**config.mk**
```make
export PLATFORM = asap7
export DESIGN_NAME = snitch_icache_data_ctrl
export DESIGN_NICKNAME = d
export VERILOG_FILES = /design/src/rtl/snitch_icache_data_ctrl.sv
export SDC_FILE = /design/constraint.sdc
export NUM_CORES = 1
export LEC_CHECK = 0
export ABC_CLOCK_PERIOD_IN_PS = 2060
export BUFFER_PORTS_ARGS = -buffer_cell BUFx2_ASAP7_75t_R
export CAP_MARGIN = 20
export CELL_PAD_IN_SITES_DETAIL_PLACEMENT = 0
export CELL_PAD_IN_SITES_GLOBAL_PLACEMENT = 2
export CORE_AREA = 0.5 0.5 53.3 53.5
export CORNER = TC
export CTS_BUF_LIST = BUFx4_ASAP7_75t_R
export CTS_CLUSTER_DIAMETER = 8
export DETAILED_ROUTE_END_ITERATION = 8
export DIE_AREA = 0 0 53.8 54
export PLACE_DENSITY = 0.58
export SETUP_SLACK_MARGIN = 5.0
export SYNTH_ARGS = -nofsm -noshare
export SYNTH_HDL_FRONTEND = slang
export SYNTH_SLANG_ARGS = --single-unit
```
**constraint.sdc**
```tcl
# times in ps, capacitances in fF
create_clock -name clk_i -period 2060 [get_ports clk_i]
set_clock_uncertainty 5 [all_clocks]
set_input_delay 412 -clock clk_i [delete_from_list [all_inputs] [get_ports clk_i]]
set_output_delay 412 -clock clk_i [all_outputs]
set_load 5 [all_outputs]
```
**src/rtl/snitch_icache_data_ctrl.sv**
```systemverilog
// Instruction-cache data SRAM controller: arbitrates refill writes and lookup
// reads onto the shared per-set SRAM port and queues read data in a 2-deep FIFO.
module snitch_icache_data_ctrl #(
   parameter int unsigned SET_COUNT       = 2,
   parameter int unsigned LINE_COUNT      = 128,
   parameter int unsigned LINE_WIDTH      = 256,
   parameter int unsigned MAX_WRITE_BURST = 4,
   parameter int unsigned COUNT_ALIGN     = $clog2(LINE_COUNT),
   parameter int unsigned SET_ALIGN       = (SET_COUNT > 1) ? $clog2(SET_COUNT) : 1
) (
   input  logic                                 clk_i,
   input  logic                                 rst_i,
   input  logic                                 write_valid_i,
   output logic                                 write_ready_o,
   input  logic [SET_ALIGN-1:0]                 write_set_i,
   input  logic [COUNT_ALIGN-1:0]               write_addr_i,
   input  logic [LINE_WIDTH-1:0]                write_data_i,
   input  logic                                 lookup_valid_i,
   output logic                                 lookup_ready_o,
   input  logic [SET_ALIGN-1:0]                 lookup_set_i,
   input  logic [COUNT_ALIGN-1:0]               lookup_addr_i,
   output logic                                 rsp_valid_o,
   input  logic                                 rsp_ready_i,
   output logic [LINE_WIDTH-1:0]                rsp_data_o,
   output logic [SET_COUNT-1:0]                 ram_enable_o,
   output logic                                 ram_write_o,
   output logic [COUNT_ALIGN-1:0]               ram_addr_o,
   output logic [SET_COUNT-1:0][LINE_WIDTH-1:0] ram_wdata_o,
   input  logic [SET_COUNT-1:0][LINE_WIDTH-1:0] ram_rdata_i
);

   localparam int unsigned FIFO_DEPTH = 2;
   localparam int unsigned CNT_W      = 2;
   localparam int unsigned SET_CMP_W  = SET_ALIGN + 1;
   localparam int unsigned STARVE_W   = $clog2(MAX_WRITE_BURST + 1);

   // Response FIFO and read-tracking state
   logic [LINE_WIDTH-1:0] fifo_q [FIFO_DEPTH];
   logic                  rd_ptr_q;
   logic                  wr_ptr_q;
   logic [CNT_W-1:0]      fifo_count_q;
   logic                  inflight_q;
   logic [SET_ALIGN-1:0]  set_q;
   logic [STARVE_W-1:0]   starve_cnt_q;

   logic                  write_set_ok_c;
   logic                  lookup_set_ok_c;
   logic                  write_req_c;
   logic                  lookup_req_c;
   logic                  starve_full_c;
   logic                  push_c;
   logic                  pop_c;
   logic                  read_ok_c;
   logic [CNT_W-1:0]      occupancy_c;
   logic                  write_gnt_c;
   logic                  lookup_gnt_c;

   // Out-of-range sets never reach the SRAM; widened compare keeps it meaningful
   assign write_set_ok_c  = SET_CMP_W'(write_set_i)  < SET_CMP_W'(SET_COUNT);
   assign lookup_set_ok_c = SET_CMP_W'(lookup_set_i) < SET_CMP_W'(SET_COUNT);
   assign write_req_c     = write_valid_i  && write_set_ok_c  && !rst_i;
   assign lookup_req_c    = lookup_valid_i && lookup_set_ok_c && !rst_i;

   assign starve_full_c = (starve_cnt_q == STARVE_W'(MAX_WRITE_BURST));

   assign rsp_valid_o = (fifo_count_q != '0);
   assign rsp_data_o  = fifo_q[rd_ptr_q];
   assign pop_c       = rsp_valid_o && rsp_ready_i;
   assign push_c      = inflight_q;

   // A new read needs a free slot counting the read already in the SRAM pipe
   assign occupancy_c = fifo_count_q + CNT_W'(inflight_q);
   assign read_ok_c   = (occupancy_c < CNT_W'(FIFO_DEPTH)) ||
                        ((occupancy_c == CNT_W'(FIFO_DEPTH)) && pop_c);

   // Writes win unless a lookup has waited out a full write burst
   always_comb begin
      lookup_gnt_c = 1'b0;
      write_gnt_c  = 1'b0;
      if (lookup_req_c && read_ok_c && (!write_req_c || starve_full_c)) begin
         lookup_gnt_c = 1'b1;
      end else if (write_req_c) begin
         write_gnt_c = 1'b1;
      end
   end

   assign write_ready_o  = write_gnt_c;
   assign lookup_ready_o = lookup_gnt_c;

   // Shared SRAM port
   always_comb begin
      ram_enable_o = '0;
      ram_write_o  = 1'b0;
      ram_addr_o   = '0;
      if (write_gnt_c) begin
         ram_enable_o[write_set_i] = 1'b1;
         ram_write_o               = 1'b1;
         ram_addr_o                = write_addr_i;
      end else if (lookup_gnt_c) begin
         ram_enable_o[lookup_set_i] = 1'b1;
         ram_addr_o                 = lookup_addr_i;
      end
   end

   assign ram_wdata_o = {SET_COUNT{write_data_i}};

   // Count write grants that bypass a waiting lookup
   always_ff @(posedge clk_i or posedge rst_i) begin
      if (rst_i) begin
         starve_cnt_q <= '0;
      end else if (lookup_gnt_c || !lookup_valid_i) begin
         starve_cnt_q <= '0;
      end else if (write_gnt_c && !starve_full_c) begin
         starve_cnt_q <= starve_cnt_q + STARVE_W'(1);
      end
   end

   always_ff @(posedge clk_i or posedge rst_i) begin
      if (rst_i) begin
         inflight_q <= 1'b0;
         set_q      <= '0;
      end else begin
         inflight_q <= lookup_gnt_c;
         if (lookup_gnt_c) begin
            set_q <= lookup_set_i;
         end
      end
   end

   // Two-entry ring; pointer toggles suffice for depth two
   always_ff @(posedge clk_i or posedge rst_i) begin
      if (rst_i) begin
         for (int unsigned i = 0; i < FIFO_DEPTH; i++) begin
            fifo_q[i] <= '0;
         end
         rd_ptr_q     <= 1'b0;
         wr_ptr_q     <= 1'b0;
         fifo_count_q <= '0;
      end else begin
         if (push_c) begin
            fifo_q[wr_ptr_q] <= ram_rdata_i[set_q];
            wr_ptr_q         <= ~wr_ptr_q;
         end
         if (pop_c) begin
            rd_ptr_q <= ~rd_ptr_q;
         end
         fifo_count_q <= fifo_count_q + CNT_W'(push_c) - CNT_W'(pop_c);
      end
   end

   a_no_overflow: assert property (@(posedge clk_i) disable iff (rst_i)
      !(push_c && !pop_c && (fifo_count_q == CNT_W'(FIFO_DEPTH))));

   a_write_set_range: assert property (@(posedge clk_i) disable iff (rst_i)
      write_valid_i |-> write_set_ok_c);

   a_lookup_set_range: assert property (@(posedge clk_i) disable iff (rst_i)
      lookup_valid_i |-> lookup_set_ok_c);

   a_enable_onehot: assert property (@(posedge clk_i) disable iff (rst_i)
      $onehot0(ram_enable_o));

   a_single_grant: assert property (@(posedge clk_i) disable iff (rst_i)
      !(write_gnt_c && lookup_gnt_c));

endmodule

```
**asap7_excerpts/config.mk**
```make
# From asap7/config.mk (excerpt)
# A value set with ?= is a default, which the design's own settings replace.
export DONT_USE_CELLS          = *x1p*_ASAP7* *xp*_ASAP7*
export DONT_USE_CELLS          += SDF* ICG*
export MIN_ROUTING_LAYER       ?= M2
export MIN_CLK_ROUTING_LAYER   ?= M4
export MAX_ROUTING_LAYER       ?= M7
```
**asap7_excerpts/tech.lef**
```lef
# From asap7/lef/asap7_tech_1x_201209.lef (excerpt)
LAYER M2
  TYPE ROUTING ;
  DIRECTION HORIZONTAL ;
  WIDTH 0.018 ;
  PITCH 0.045 0.036 ;
END M2
LAYER M3
  TYPE ROUTING ;
  DIRECTION VERTICAL ;
  PITCH 0.036 ;
  WIDTH 0.018 ;
END M3
LAYER M4
  TYPE ROUTING ;
  DIRECTION HORIZONTAL ;
  PITCH 0.048 ;
  WIDTH 0.024 ;
END M4
LAYER M5
  TYPE ROUTING ;
  DIRECTION VERTICAL ;
  PITCH 0.048 ;
  WIDTH 0.024 ;
END M5
LAYER M6
  TYPE ROUTING ;
  DIRECTION HORIZONTAL ;
  PITCH 0.064 ;
  WIDTH 0.032 ;
END M6
LAYER M7
  TYPE ROUTING ;
  DIRECTION VERTICAL ;
  PITCH 0.064 ;
  WIDTH 0.032 ;
  TYPE ROUTING ;
  DIRECTION VERTICAL ;
END M7
# From asap7/lef/asap7sc7p5t_28_R_1x_220121a.lef (excerpt)
SITE asap7sc7p5t
  CLASS CORE ;
  SIZE 0.054 BY 0.270 ;
END asap7sc7p5t
```
**asap7_excerpts/setRC.tcl**
```tcl
# From asap7/setRC.tcl (excerpt)
# kohm/um and fF/um, for estimates until the routed wires are extracted.
set_layer_rc -layer M2 -resistance 4.62311E-02 -capacitance 1.84542E-01
set_layer_rc -layer M3 -resistance 3.63251E-02 -capacitance 1.53955E-01
set_layer_rc -layer M4 -resistance 2.03083E-02 -capacitance 1.89434E-01
set_layer_rc -layer M5 -resistance 1.93005E-02 -capacitance 1.71593E-01
set_layer_rc -layer M6 -resistance 1.18619E-02 -capacitance 1.76146E-01
set_layer_rc -layer M7 -resistance 1.25311E-02 -capacitance 1.47030E-01
set_wire_rc -signal -resistance 3.23151E-02 -capacitance 1.73323E-01
set_wire_rc -clock -resistance 5.13971E-02 -capacitance 1.44549E-01
```
**asap7_excerpts/cells.lib**
```liberty
/* Parts of the Liberty data used for synthesis and timing (excerpt, values as in the source). It
   holds, for a selection of cell families, the type with the most total area after synthesis (run
   1). Some cells of the worst setup path after synthesis (run 1) are included. Some of that path's
   arcs have their delay table, in full. The other tables are samples, cut to their first index
   points. All files have the units and conditions of the first. Everything else is left out. */
/* asap7/lib/NLDM/asap7sc7p5t_INVBUF_RVT_TT_nldm_220122.lib.gz */
library (asap7sc7p5t_INVBUF_RVT_TT_nldm_211120) {
  delay_model : table_lookup;
  capacitive_load_unit (1,ff);
  leakage_power_unit : "1pW";
  time_unit : "1ps";
  voltage_unit : "1V";
  input_threshold_pct_fall : 50;
  input_threshold_pct_rise : 50;
  nom_temperature : 25;
  nom_voltage : 0.7;
  output_threshold_pct_fall : 50;
  output_threshold_pct_rise : 50;
  slew_lower_threshold_pct_fall : 10;
  slew_lower_threshold_pct_rise : 10;
  slew_upper_threshold_pct_fall : 90;
  slew_upper_threshold_pct_rise : 90;
  operating_conditions (PVT_0P7V_25C) {
    process : 1;
    temperature : 25;
    voltage : 0.7;
  }
  lu_table_template (delay_template_7x7_x1) {
    variable_1 : input_net_transition;
    variable_2 : total_output_net_capacitance;
  }
  cell (BUFx2_ASAP7_75t_R) {
    area : 0.0729;
    leakage_power () {
      value : 136.426;
    }
    pin (Y) {
      direction : output;
      function : "A";
      timing () {
        related_pin : "A";
        timing_sense : positive_unate;
        timing_type : combinational;
        cell_rise (delay_template_7x7_x1) {
          index_1 ("5, 10, 20, 40, 80, 160, 320");
          index_2 ("1.44, 2.88, 5.76, 11.52, 23.04, 46.08, 92.16");
          values ( \
            "17.1391, 20.4947, 26.5415, 38.1179, 60.9729, 106.576, 197.685", \
            "18.9382, 22.2233, 28.3809, 39.8884, 62.7182, 108.327, 199.436", \
            "22.2077, 25.515, 31.5351, 43.0399, 65.9169, 111.526, 202.637", \
            "27.6291, 31.04, 37.1229, 48.6769, 71.4952, 117.088, 208.215", \
            "34.9755, 38.488, 44.615, 56.2311, 79.1033, 124.755, 215.846", \
            "44.65, 48.4698, 54.6971, 66.3408, 89.2373, 135.164, 226.117", \
            "56.8816, 61.3067, 67.9985, 79.7046, 102.412, 148.057, 239.265" \
          );
        }
      }
    }
    pin (A) {
      direction : input;
      capacitance : 0.534279;
    }
  }
}
/* asap7/lib/NLDM/asap7sc7p5t_OA_RVT_TT_nldm_211120.lib.gz */
library (asap7sc7p5t_OA_RVT_TT_nldm_211120) {
  power_lut_template (power_template_7x7_x1) {
    variable_1 : input_transition_time;
    variable_2 : total_output_net_capacitance;
  }
  cell (OA21x2_ASAP7_75t_R) {
    area : 0.10206;
    leakage_power () {
      value : 177.822;
    }
    pin (Y) {
      direction : output;
      function : "(A1 * B) + (A2 * B)";
      internal_power () {
        related_pin : "B";
        when : "(!A1 * A2)";
        rise_power (power_template_7x7_x1) {
          index_1 ("5, 10, 20");
          index_2 ("1.44, 2.88, 5.76");
          values ( \
            "0.171632, 0.179926, 0.188341", \
            "0.167973, 0.176017, 0.184647", \
            "0.163838, 0.167562, 0.176935" \
          );
        }
      }
    }
    pin (A1) {
      direction : input;
      capacitance : 0.554684;
    }
    pin (A2) {
      direction : input;
      capacitance : 0.584891;
    }
    pin (B) {
      direction : input;
      capacitance : 0.572654;
    }
  }
}
/* asap7/lib/NLDM/asap7sc7p5t_SEQ_RVT_TT_nldm_220123.lib */
library (asap7sc7p5t_SEQ_RVT_TT_nldm_220123) {
  power_lut_template (passive_power_template_7x1) {
    variable_1 : input_transition_time;
  }
  cell (DFFASRHQNx1_ASAP7_75t_R) {
    area : 0.37908;
    leakage_power () {
      value : 288.555;
    }
    pin (QN) {
      direction : output;
      function : "IQN";
    }
    pin (CLK) {
      direction : input;
      capacitance : 0.462899;
      internal_power () {
        when : "(!D * !RESETN * !SETN * !QN)";
        rise_power (passive_power_template_7x1) {
          index_1 ("5, 10, 20");
          values ( \
            "0.267014, 0.264108, 0.259228" \
          );
        }
      }
    }
    pin (D) {
      direction : input;
      capacitance : 0.561679;
    }
    pin (RESETN) {
      direction : input;
      capacitance : 0.73979;
    }
    pin (SETN) {
      direction : input;
      capacitance : 1.07945;
    }
    ff (IQN,IQNN) {
      clear : "!SETN";
      clocked_on : "CLK";
      next_state : "!D";
      preset : "!RESETN";
    }
  }
}
/* asap7/lib/NLDM/asap7sc7p5t_SIMPLE_RVT_TT_nldm_211120.lib.gz */
library (asap7sc7p5t_SIMPLE_RVT_TT_nldm_211120) {
  lu_table_template (delay_template_7x7_x1) {
    variable_1 : input_net_transition;
    variable_2 : total_output_net_capacitance;
  }
  cell (AND3x1_ASAP7_75t_R) {
    area : 0.08748;
    pin (Y) {
      direction : output;
      function : "(A * B * C)";
      timing () {
        related_pin : "B";
        timing_sense : positive_unate;
        timing_type : combinational;
        cell_rise (delay_template_7x7_x1) {
          index_1 ("5, 10, 20, 40, 80, 160, 320");
          index_2 ("0.72, 1.44, 2.88, 5.76, 11.52, 23.04, 46.08");
          values ( \
            "22.9573, 26.7061, 33.1734, 44.982, 67.8443, 113.285, 204.001", \
            "24.1001, 27.8392, 34.2918, 46.1185, 68.9829, 114.424, 205.138", \
            "26.3619, 30.0796, 36.5231, 48.3377, 71.2109, 116.645, 207.375", \
            "30.2558, 34.1009, 40.6426, 52.5282, 75.4107, 120.863, 211.598", \
            "36.0929, 39.9638, 46.6283, 58.6928, 81.8073, 127.282, 218.033", \
            "44.0733, 48.1499, 54.9234, 67.0659, 90.2441, 136.11, 226.82", \
            "55.2132, 59.7234, 66.812, 79.244, 102.313, 148.075, 239.221" \
          );
        }
      }
    }
    pin (A) {
      direction : input;
      capacitance : 0.589755;
    }
    pin (B) {
      direction : input;
      capacitance : 0.553015;
    }
    pin (C) {
      direction : input;
      capacitance : 0.55229;
    }
  }
  cell (NAND2x1_ASAP7_75t_R) {
    area : 0.08748;
    leakage_power () {
      value : 91.2355;
    }
    pin (Y) {
      direction : output;
      function : "(!A) + (!B)";
    }
    pin (A) {
      direction : input;
      capacitance : 0.990183;
    }
    pin (B) {
      direction : input;
      capacitance : 0.990331;
    }
  }
}
```
## The excerpt's cells in the synthesized netlist (run 1)

Instances and area:

| library cell | count | area (um^2) |
|---|---|---|
| DFFASRHQNx1 | 521 | 197.501 |
| OA21x2 | 768 | 78.382 |
| NAND2x1 | 769 | 67.272 |
| BUFx2 | 719 | 52.415 |
| AND3x1 | 11 | 0.962 |
| other types (24) | 856 | 64.706 |
| all cells | 3,644 | 461.238 |

## Worst setup path after synthesis (run 1), arc by arc

No wires, ideal clock.

| launch | value |
|---|---|
| path type | input-to-output |
| arrival at the input port | 412.0 ps |

Arcs:

| library cell | pins | edge in and out | input transition (ps) | fanout | output load (fF) | cell delay (ps) |
|---|---|---|---|---|---|---|
| INVx1 | A to Y | fall to rise | 0.0 | 3 | 1.54 | 8.5 |
| BUFx2 | A to Y | rise to rise | 15.3 | 530 | 390.41 | 790.8 |
| AND3x1 | B to Y | rise to rise | 1,714.1 | 1 | 0.57 | 150.6 |
| AO21x1 | A2 to Y | rise to rise | 42.8 | 1 | 5.00 | 43.7 |

| at the end point | value |
|---|---|
| data arrival time | 1,405.6 ps |
| required time | 1,643.0 ps |
| setup slack | 237.4 ps |

==> run_results.csv, run 1 <==
group,metric,value,unit
routing,vias,33500,
power,power_density,3740,nW/µm²
sta,fmax,935,MHz
sta,grt_setup_unrepaired,"false",
clocking,cts_hold_buf,0,
synth,synth_area_leader_cell,"DFFASRHQNx1",
synth,synth-compound-area-share,22.3,%
synth,syn-cell-area,461,µm²
sta,fin_ws,991,ps
cells_and_area,multi_input_area,197,µm²
synth,synthAdderAreaFrac,0,%
sta,hold_ws,65.0,ps
clocking,post-cts-setup-buffer-count,0,
global_route,grt_max_degree,109,
clocking,clk_latency,122,ps
worst_setup_path,r2r_cells,6,
worst_setup_path,worstPathRequired,1643,ps
clocking,cts_resized,0,
cells_and_area,utilization,18.9,%
power,ir_drop,0.804,mV
synth,synth-seq-area-share,42.8,%
worst_setup_path,crit_path_end_kind,"output pin",
synth,synth_cell_types,29,
clocking,h-tree-depth,3,
die,core_area,2790,µm²
routing,ant_nets,0,
sta,worstMarginPinSlew,253,ps
synth,async_flop_share,100,%
worst_setup_path,critPathLaunch,"rd_ptr_q",
cells_and_area,insertedDiodeCount,0,
power,p_leak,355,nW
synth,synth_comb_area_leader,"compound AO/OA/AOI/OAI gates",
global_route,grt_pass1_vias,30100,
synth,synthSimpleGateAreaFrac,20.3,%
synth,ys_ff_latch,521,
flow_run,drv_cap,0,
routing,vias_per_cell,6.67,
clocking,clk_pin_slew,18,ps
cells_and_area,final-seq-area,198,µm²
placement,io_buffers,801,
cells_and_area,syn_to_final_growth,14.4,%
clocking,cts_tree,"built",
hold_path,holdPathStages,2,
synth,synth-warning-count,1,
worst_setup_path,cp-start-kind,"flip-flop",
global_route,grtUsageTotal,5.92,%
worst_setup_path,cp.arrival,652,ps
sta,finalCritPeriodShare,51.9,%
synth,avgSynthCellArea,0.127,µm²
global_route,grt_overflow,0,
routing,first_pass_iters,4,
clocking,numCtsBuffers,105,
synth,yosysTopAreaCellShare,42.8,%
die,chipHeight,54,µm
placement,place_congestion,0.547,
worst_setup_path,r2r_start,"inflight_q",
sta,slew_headroom,20.8,%
global_route,grt_pass1_wl,20500,µm
synth,synth.most_common_cell,"NAND2x1",
die,dieWidth,53.8,µm
cells_and_area,fillers,12000,
sta,fin_tns_setup,0,ps
worst_setup_path,cp_slowest_stage_delay,84,ps
hold_path,hold_path.startpoint,"fifo_q[102]",
die,start_util,16.5,%
cells_and_area,final_net_count,5166,
synth,synth_common_cells,"NAND2x1, OA21x2, BUFx2",
routing,avgRoutedWirePerCell,2.96,µm
routing,drtIter0Drc,487,
die,num_io_pins,1570,
sta,fin_crit,1069,ps
synth,synthXorXnorAreaFrac,0.139,%
worst_setup_path,worstPathCellList,"BUFx10 > BUFx24 > BUFx6f > BUFx6f > NAND2x1 > OA21x2 > BUFx2",
placement,place_ws,995,ps
synth,synth_area_leaders,"DFFASRHQNx1, OA21x2, NAND2x1",
clocking,clk_path_buf_depth,3,
sta,slew_violations,0,
cells_and_area,drive_gt1_share,46.7,%
hold_path,hp-class,"flip-flop to flip-flop",
synth,synth_cells,3644,
worst_setup_path,worstSetupPathType,"flip-flop to output pin",
clocking,cts_root_buf,"BUFx4",
synth,synthFlopType,"DFFASRHQNx1",
routing,totalWireLength,14900,µm
routing,drc,0,
die,rows,196,
clocking,cts_sinks,521,
worst_setup_path,path_max_fanout,81,
run_status,status,"finished, final reports clean",
sta,finalSetupViolations,0,
worst_setup_path,crit_top_cell,"BUFx6f",
die,die_area,2910,µm²
placement,dp_hpwl,11100,µm
worst_setup_path,cpMaxStageDelayCell,"DFFASRHQNx1",
sta,hold_viol,0,
[path summary, 6_finish.rpt]
| check | to | slack [ps] |
|---|---|---|
| setup / recovery | rsp_data_o[110] | 991 |
| hold / removal | fifo_q[102] | 65 |
| hold reg to reg | fifo_q[102] | 65 |
| max in group asynchronous | fifo_q[344] | 1198 |
| setup reg to reg | fifo_q[337] | 1442 |
| min in group asynchronous | inflight_q | 295 |
[cell usage in the layout (no fill, tap or decap)]
cell type,n
AND2x2,261
INVx1,266
OR3x1,1
OAI21x1,1
OA21x2,768
INVx2,19
OR4x1,3
AND4x1,1
AO21x1,260
INVx3,4
AND5x1,9
BUFx4,143
XOR2x2,1
AO31x2,1
AND3x1,11
NAND2x2,1
TIEHIx1,521
OA31x2,1
CKINVDCx5p33,1
OA211x2,3
NOR3x1,1
BUFx2,801
OR2x2,1
AO21x2,7
BUFx6f,10
XNOR2x2,3
AOI21x1,1
NOR2x1,3
NAND2x1,769
BUFx3,34
OR5x1,1
INVx4,3
DFFASRHQNx1,521
INVx6,1
BUFx10,3
BUFx24,3
AND3x4,1
INVx5,2
[cell families after synthesis]
logic type / after synthesis
buffers and inverters: 1013
AOI/OAI and AO/OA: 1042
DFF: 521
and+or+nand+nor: 1063
xor gates and xnor gates: 4
other: 1
[report_power, final]
part           internal (W)  switching [W]  leakage [nW]
clock              0.000127       0.000122          19.0
sequential         0.000534       0.000121          96.4
combinational      0.000498       0.000571           239
[sequential cells by signal (all words and copies together) (netlist names)]
name and cells:
rd_ptr_q 1, set_q 1, inflight_q 1, fifo_count_q 2, fifo_q 512, wr_ptr_q 1, starve_cnt_q 3
[per-stage QoR]
stage / area (µm²) / std cells / total power (W)
finish: 528 / 5031 / 0.00197
global route: 528 / 5031 / 0.00207
CTS: 527 / 5028 / 0.00200
detailed placement: 510 / 4857 / 0.00175
global placement: 510 / 4857 / 0.00175
floorplan: 484 / 4164 / 0.00153
[per-layer routing]
layer | routed length, µm | global-route usage [%] | part of all wire (%)
M6 | 543 | 2.12 | 3.7
M2 | 6010 | 13.5 | 40
M4 | 2020 | 3.89 | 14
M7 | 32 | 0.0891 | 0.22
M5 | 892 | 2.05 | 6.0
M3 | 5370 | 8.98 | 36
[critical path, delay by kind of cell, from the launching register on]
kind	cells	cell delay, ps
simple gates	1	36
buf+inv	5	246
compound gates	1	27
flops	1	84
[final cells by class]
type	count	share of cell area (%)
clock buffers	143	2.76
repair buffers	851	12.3
inverters	268	2.24
flip-flops and latches	521	37.4
well taps	590	3.26
clock inverters	28	0.403
tie cells	521	4.32
multi-input cells	2109	37.3
Note: power is estimated with default switching activity, not from simulation.
==> run 2: changes to the inputs <==
ABC_CLOCK_PERIOD_IN_PS = 920   (was 2060)
CORE_AREA = 0.5 0.5 53 53.2   (was 0.5 0.5 53.3 53.5)
DIE_AREA = 0 0 53.5 53.7   (was 0 0 53.8 54)
PLACE_DENSITY = 0.61   (was 0.58)
clock period = 920 ps   (was 2060 ps; I/O delays follow)
==> run_results.csv, run 2 (synthesis results as in run 1) <==
group,metric,value,unit
worst_setup_path,critPathBufInv,2,
clocking,cts_hold_buf,0,
placement,dp_cells,4859,
worst_setup_path,worstPathRequired,731,ps
sta,hold_viol,0,
worst_setup_path,reg2reg_slack,432,ps
die,die_area,2870,µm²
routing,totalWireLength,15100,µm
power,power_density,8360,nW/µm²
clocking,clk_latency,123,ps
worst_setup_path,cpMaxStageDelayCell,"DFFASRHQNx1",
routing,first_pass_iters,4,
worst_setup_path,path_max_fanout,64,
worst_setup_path,cp.arrival,464,ps
clocking,h-tree-depth,3,
sta,grt_setup_unrepaired,"false",
die,core_area,2760,µm²
worst_setup_path,r2r_cells,4,
global_route,grt_overflow,0,
power,power.share.clock,12.7,%
routing,drc,0,
hold_path,holdPathStages,2,
die,start_util,16.7,%
clocking,cts_resized,0,
global_route,grtUsageTotal,6.12,%
clocking,cts_sinks,521,
placement,dp_hpwl,11300,µm
flow_run,drv_cap,0,
global_route,grt_pass1_wl,20900,µm
clocking,clk_pin_slew,18,ps
routing,ant_nets,0,
worst_setup_path,cp-start-kind,"flip-flop",
die,dieWidth,53.5,µm
power,p_leak,356,nW
hold_path,hold_path.startpoint,"fifo_q[82]",
power,comb_power_share,54.1,%
worst_setup_path,cp.depth,4,
routing,vias_per_cell,6.64,
cells_and_area,syn_to_final_growth,14.6,%
routing,avgRoutedWirePerCell,3.00,µm
worst_setup_path,worstSetupPathType,"flip-flop to output pin",
worst_setup_path,r2r_start,"inflight_q",
power,ir_drop,2.35,mV
placement,place_congestion,0.549,
cells_and_area,final_common_cell,"BUFx2",
die,chipHeight,53.7,µm
sta,worstMarginPinSlew,293,ps
worst_setup_path,worstPathCellList,"BUFx3 > NAND2x1 > OA21x2 > BUFx2",
routing,vias,33400,
power,switchingPower,0.00182,W
worst_setup_path,cp_slowest_stage_delay,103,ps
clocking,cts_root_buf,"BUFx4",
clocking,post-cts-setup-buffer-count,0,
die,rows,195,
power,intPower,0.00259,W
clocking,numCtsBuffers,105,
sta,fmax,1530,MHz
global_route,grt_max_degree,151,
global_route,grt_pass1_vias,30500,
cells_and_area,drive_gt1_share,46.8,%
clocking,clk_path_buf_depth,3,
hold_path,min_to,"fifo_q[82]",
cells_and_area,insertedDiodeCount,0,
worst_setup_path,critical_path.top_delay_family,"buffers and inverters",
cells_and_area,final_cell_mix,"BUFx2, NAND2x1, OA21x2",
worst_setup_path,crit_path_end_kind,"output pin",
sta,fin_crit,653,ps
sta,fin_tns_setup,0,ps
sta,slew_violations,0,
cells_and_area,regMostFlops,"fifo_q",
cells_and_area,reg_top3,"fifo_q (512), starve_cnt_q (3), fifo_count_q (2)",
run_status,status,"finished, final reports clean",
sta,finalSetupViolations,0,
cells_and_area,instances_no_fill,5037,
sta,slew_headroom,8.40,%
cells_and_area,final_net_count,5170,
die,num_io_pins,1570,
placement,io_buffers,801,
cells_and_area,largest_reg_flops,512,
routing,drtIter0Drc,594,
sta,finalCritPeriodShare,71.0,%
power,p_seq_share,33.2,%
clocking,cts_tree,"built",
worst_setup_path,reg2reg_to,"fifo_q[263]",
hold_path,hp-class,"flip-flop to flip-flop",
power,sw_frac_of_total,41.3,%
-- run 2: changes by cell type in the layout (fill, tap and decap cells not counted), sizes merged --
cell,delta
INV,+6
CKINVDC,+1
BUF,+2
-- run 2: worst max-delay path by stage --
stage / from / to
floorplan: rst_i / ram_addr_o[6]
global placement: rsp_ready_i / write_ready_o
detailed placement: rsp_ready_i / write_ready_o
CTS: rd_ptr_q / rsp_data_o[135]
global route: rd_ptr_q / rsp_data_o[135]
finish: rd_ptr_q / rsp_data_o[135]
-- run 2: power groups by stage --
stage               Clock, W  Combinational, W  Sequential (W)
floorplan                  0           0.00196         0.00146
global placement           0           0.00242         0.00149
detailed placement         0           0.00243         0.00149
CTS                 0.000577           0.00244         0.00147
global route        0.000609           0.00253         0.00149
finish              0.000559           0.00239         0.00147
-- run 2: worst register-to-register path, stage by stage, from the launching register on --
cell	delay, ps
DFFASRHQNx1	95
INVx1	35
NAND2x2	88
BUFx10	95
OA21x2	148
-- run 2: final cells by class --
cell class / instances / area [µm²]
flip-flops and latches: 521 / 198
repair buffers: 855 / 65.1
tie cells: 521 / 22.8
multi-input cells: 2109 / 197
clock inverters: 35 / 2.77
well taps: 587 / 17.1
clock buffers: 141 / 14.4
fillers: 11800 / 2230
inverters: 268 / 11.8
-- run 2: stage by stage --
step | worst slack (ps) | instance area, µm² | hold slack [ps] | utilization [%] | total power, W
after floorplan | 80.5 | 484 | 64.0 | - | 0.00342
after global placement | 308 | 511 | 65.3 | 18.5 | 0.00391
after detailed placement | 308 | 511 | 65.1 | 18.5 | 0.00391
after CTS | 236 | 528 | 52.1 | 19.1 | 0.00448
after global routing | 207 | 529 | 50.8 | 19.1 | 0.00463
final | 267 | 529 | 64.9 | 19.1 | 0.00442
-- run 2: routing by layer --
layer | GRT usage (%) | wire length [µm] | vias to the layer above
M5 | 2.13 | 919 | 426
M6 | 1.69 | 412 | 50
M1 | - | - | 12000
M7 | 0.160 | 51 | -
M4 | 4.04 | 2110 | 1118
M2 | 14.2 | 6170 | 17900
M3 | 9.27 | 5440 | 1892
==> run 3: changes to the inputs <==
ABC_CLOCK_PERIOD_IN_PS = 640   (was 920)
CORE_AREA = 0.5 0.5 53.3 53.5   (was 0.5 0.5 53 53.2)
DIE_AREA = 0 0 53.8 54   (was 0 0 53.5 53.7)
PLACE_DENSITY = 0.58   (was 0.61)
clock period = 640 ps   (was 920 ps; I/O delays follow)
==> run_results.csv, run 3 (synthesis results as in run 1) <==
group,metric,value,unit
die,core_area,2790,µm²
worst_setup_path,cp-start-kind,"flip-flop",
power,ir_drop,2.77,mV
cells_and_area,regMostFlops,"fifo_q",
flow_run,drv_cap,0,
worst_setup_path,cp.arrival,449,ps
cells_and_area,syn_to_final_growth,14.9,%
sta,fin_tns_setup,0,ps
cells_and_area,largest_reg_flops,512,
clocking,clk_path_buf_depth,3,
die,rows,196,
clocking,clk_latency,121,ps
sta,finalSetupViolations,0,
sta,fmax,1720,MHz
clocking,h-tree-depth,3,
global_route,grt_overflow,0,
sta,fin_crit,582,ps
clocking,cts_resized,0,
routing,ant_nets,0,
global_route,grt_max_degree,93,
sta,slew_violations,0,
routing,drc,0,
routing,totalWireLength,15300,µm
power,power_density,12000,nW/µm²
die,die_area,2910,µm²
sta,grt_setup_unrepaired,"false",
placement,dp_hpwl,11500,µm
die,num_io_pins,1570,
clocking,cts_root_buf,"BUFx4",
placement,place_congestion,0.545,
clocking,numCtsBuffers,108,
placement,placed_area,512,µm²
power,p_leak,359,nW
routing,drtIter0Drc,588,
worst_setup_path,worstPathRequired,507,ps
cells_and_area,reg_top3,"fifo_q (512), starve_cnt_q (3), fifo_count_q (2)",
cells_and_area,final_common_cell,"BUFx2",
sta,slew_headroom,15.0,%
cells_and_area,fin_area,530,µm²
sta,hold_viol,0,
routing,vias_per_cell,6.66,
die,dieWidth,53.8,µm
sta,finalCritPeriodShare,91.0,%
die,chipHeight,54,µm
routing,first_pass_iters,4,
clocking,clk_pin_slew,17,ps
routing,vias,33600,
global_route,grtUsageTotal,6.09,%
placement,io_buffers,801,
cells_and_area,final_net_count,5181,
hold_path,hp-class,"primary input to asynchronous set/reset pin",
worst_setup_path,worstSetupPathType,"flip-flop to output pin",
cells_and_area,insertedDiodeCount,0,
clocking,cts_tree,"built",
worst_setup_path,path_max_fanout,15,
die,start_util,16.5,%
sta,worstMarginPinSlew,272,ps
worst_setup_path,crit_path_end_kind,"output pin",
global_route,grt_pass1_wl,21000,µm
clocking,cts_sinks,521,
cells_and_area,final_cell_mix,"BUFx2, NAND2x1, OA21x2",
cells_and_area,drive_gt1_share,46.9,%
global_route,grt_pass1_vias,30200,
run_status,status,"finished, final reports clean",
routing,avgRoutedWirePerCell,3.04,µm
-- run 3: final timing paths --
check / to / startpoint / slack, ps / depth (start not counted)
setup / recovery: write_ready_o / inflight_q / 58 / 5
max in group asynchronous: fifo_q[345] / rst_i / 291 / 5
hold / removal: starve_cnt_q[2] / rst_i / 38 / 3
setup reg to reg: fifo_q[323] / inflight_q / 227 / 4
hold reg to reg: fifo_q[44] / fifo_q[44] / 65 / 2
min in group clk_i: starve_cnt_q[2] / lookup_valid_i / 40 / 3
-- run 3: through the flow --
step                utilization, %  setup WS (ps)  std cells  power, W  hold WS (ps)
CTS                           19.0           35.9       5048   0.00647          11.9
finish                        19.0           57.8       5048   0.00637          38.3
floorplan                        -           40.4       4164   0.00492          64.0
global route                  19.0           26.1       5048   0.00668          13.7
detailed placement            18.4            136       4870   0.00563          65.0
global placement              18.4            137       4870   0.00563          65.3
-- run 3: final cells by class --
| cell class | count | area [µm²] |
|---|---|---|
| flip-flops and latches | 521 | 198 |
| repair buffers | 863 | 66.1 |
| inverters | 268 | 11.8 |
| well taps | 590 | 17.2 |
| fillers | 12000 | 2260 |
| multi-input cells | 2109 | 197 |
| clock inverters | 29 | 2.27 |
| clock buffers | 147 | 15.0 |
| tie cells | 521 | 22.8 |
-- run 3: worst max-delay path, cell delays in order, from the launching register on --
cell and delay [ps]:
DFFASRHQNx1 94, AND3x4 42, NOR3x1 14, OR5x1 94, AND2x2 48, BUFx2 31
-- run 3: routing by layer --
layer | global-route usage, % | routed length (µm)
M5 | 2.03 | 954
M4 | 4.15 | 2130
M7 | 0.110 | 36
M3 | 9.46 | 5610
M2 | 13.6 | 6080
M6 | 2.03 | 517
-- run 3: report_power, final --
part | total (W) | internal [W] | switching (W)
clock | 0.000818 | 0.000420 | 0.000398
combinational | 0.00344 | 0.00160 | 0.00184
sequential | 0.00211 | 0.00172 | 0.000388
total | 0.00637 | 0.00374 | 0.00263
-- run 3: what timing repair did --
| item | CTS | global route |
|---|---|---|
| hold buffers | 2 | 0 |
| endpoints found under the hold margin | 8 | 0 |
| setup buffers | 0 | 0 |
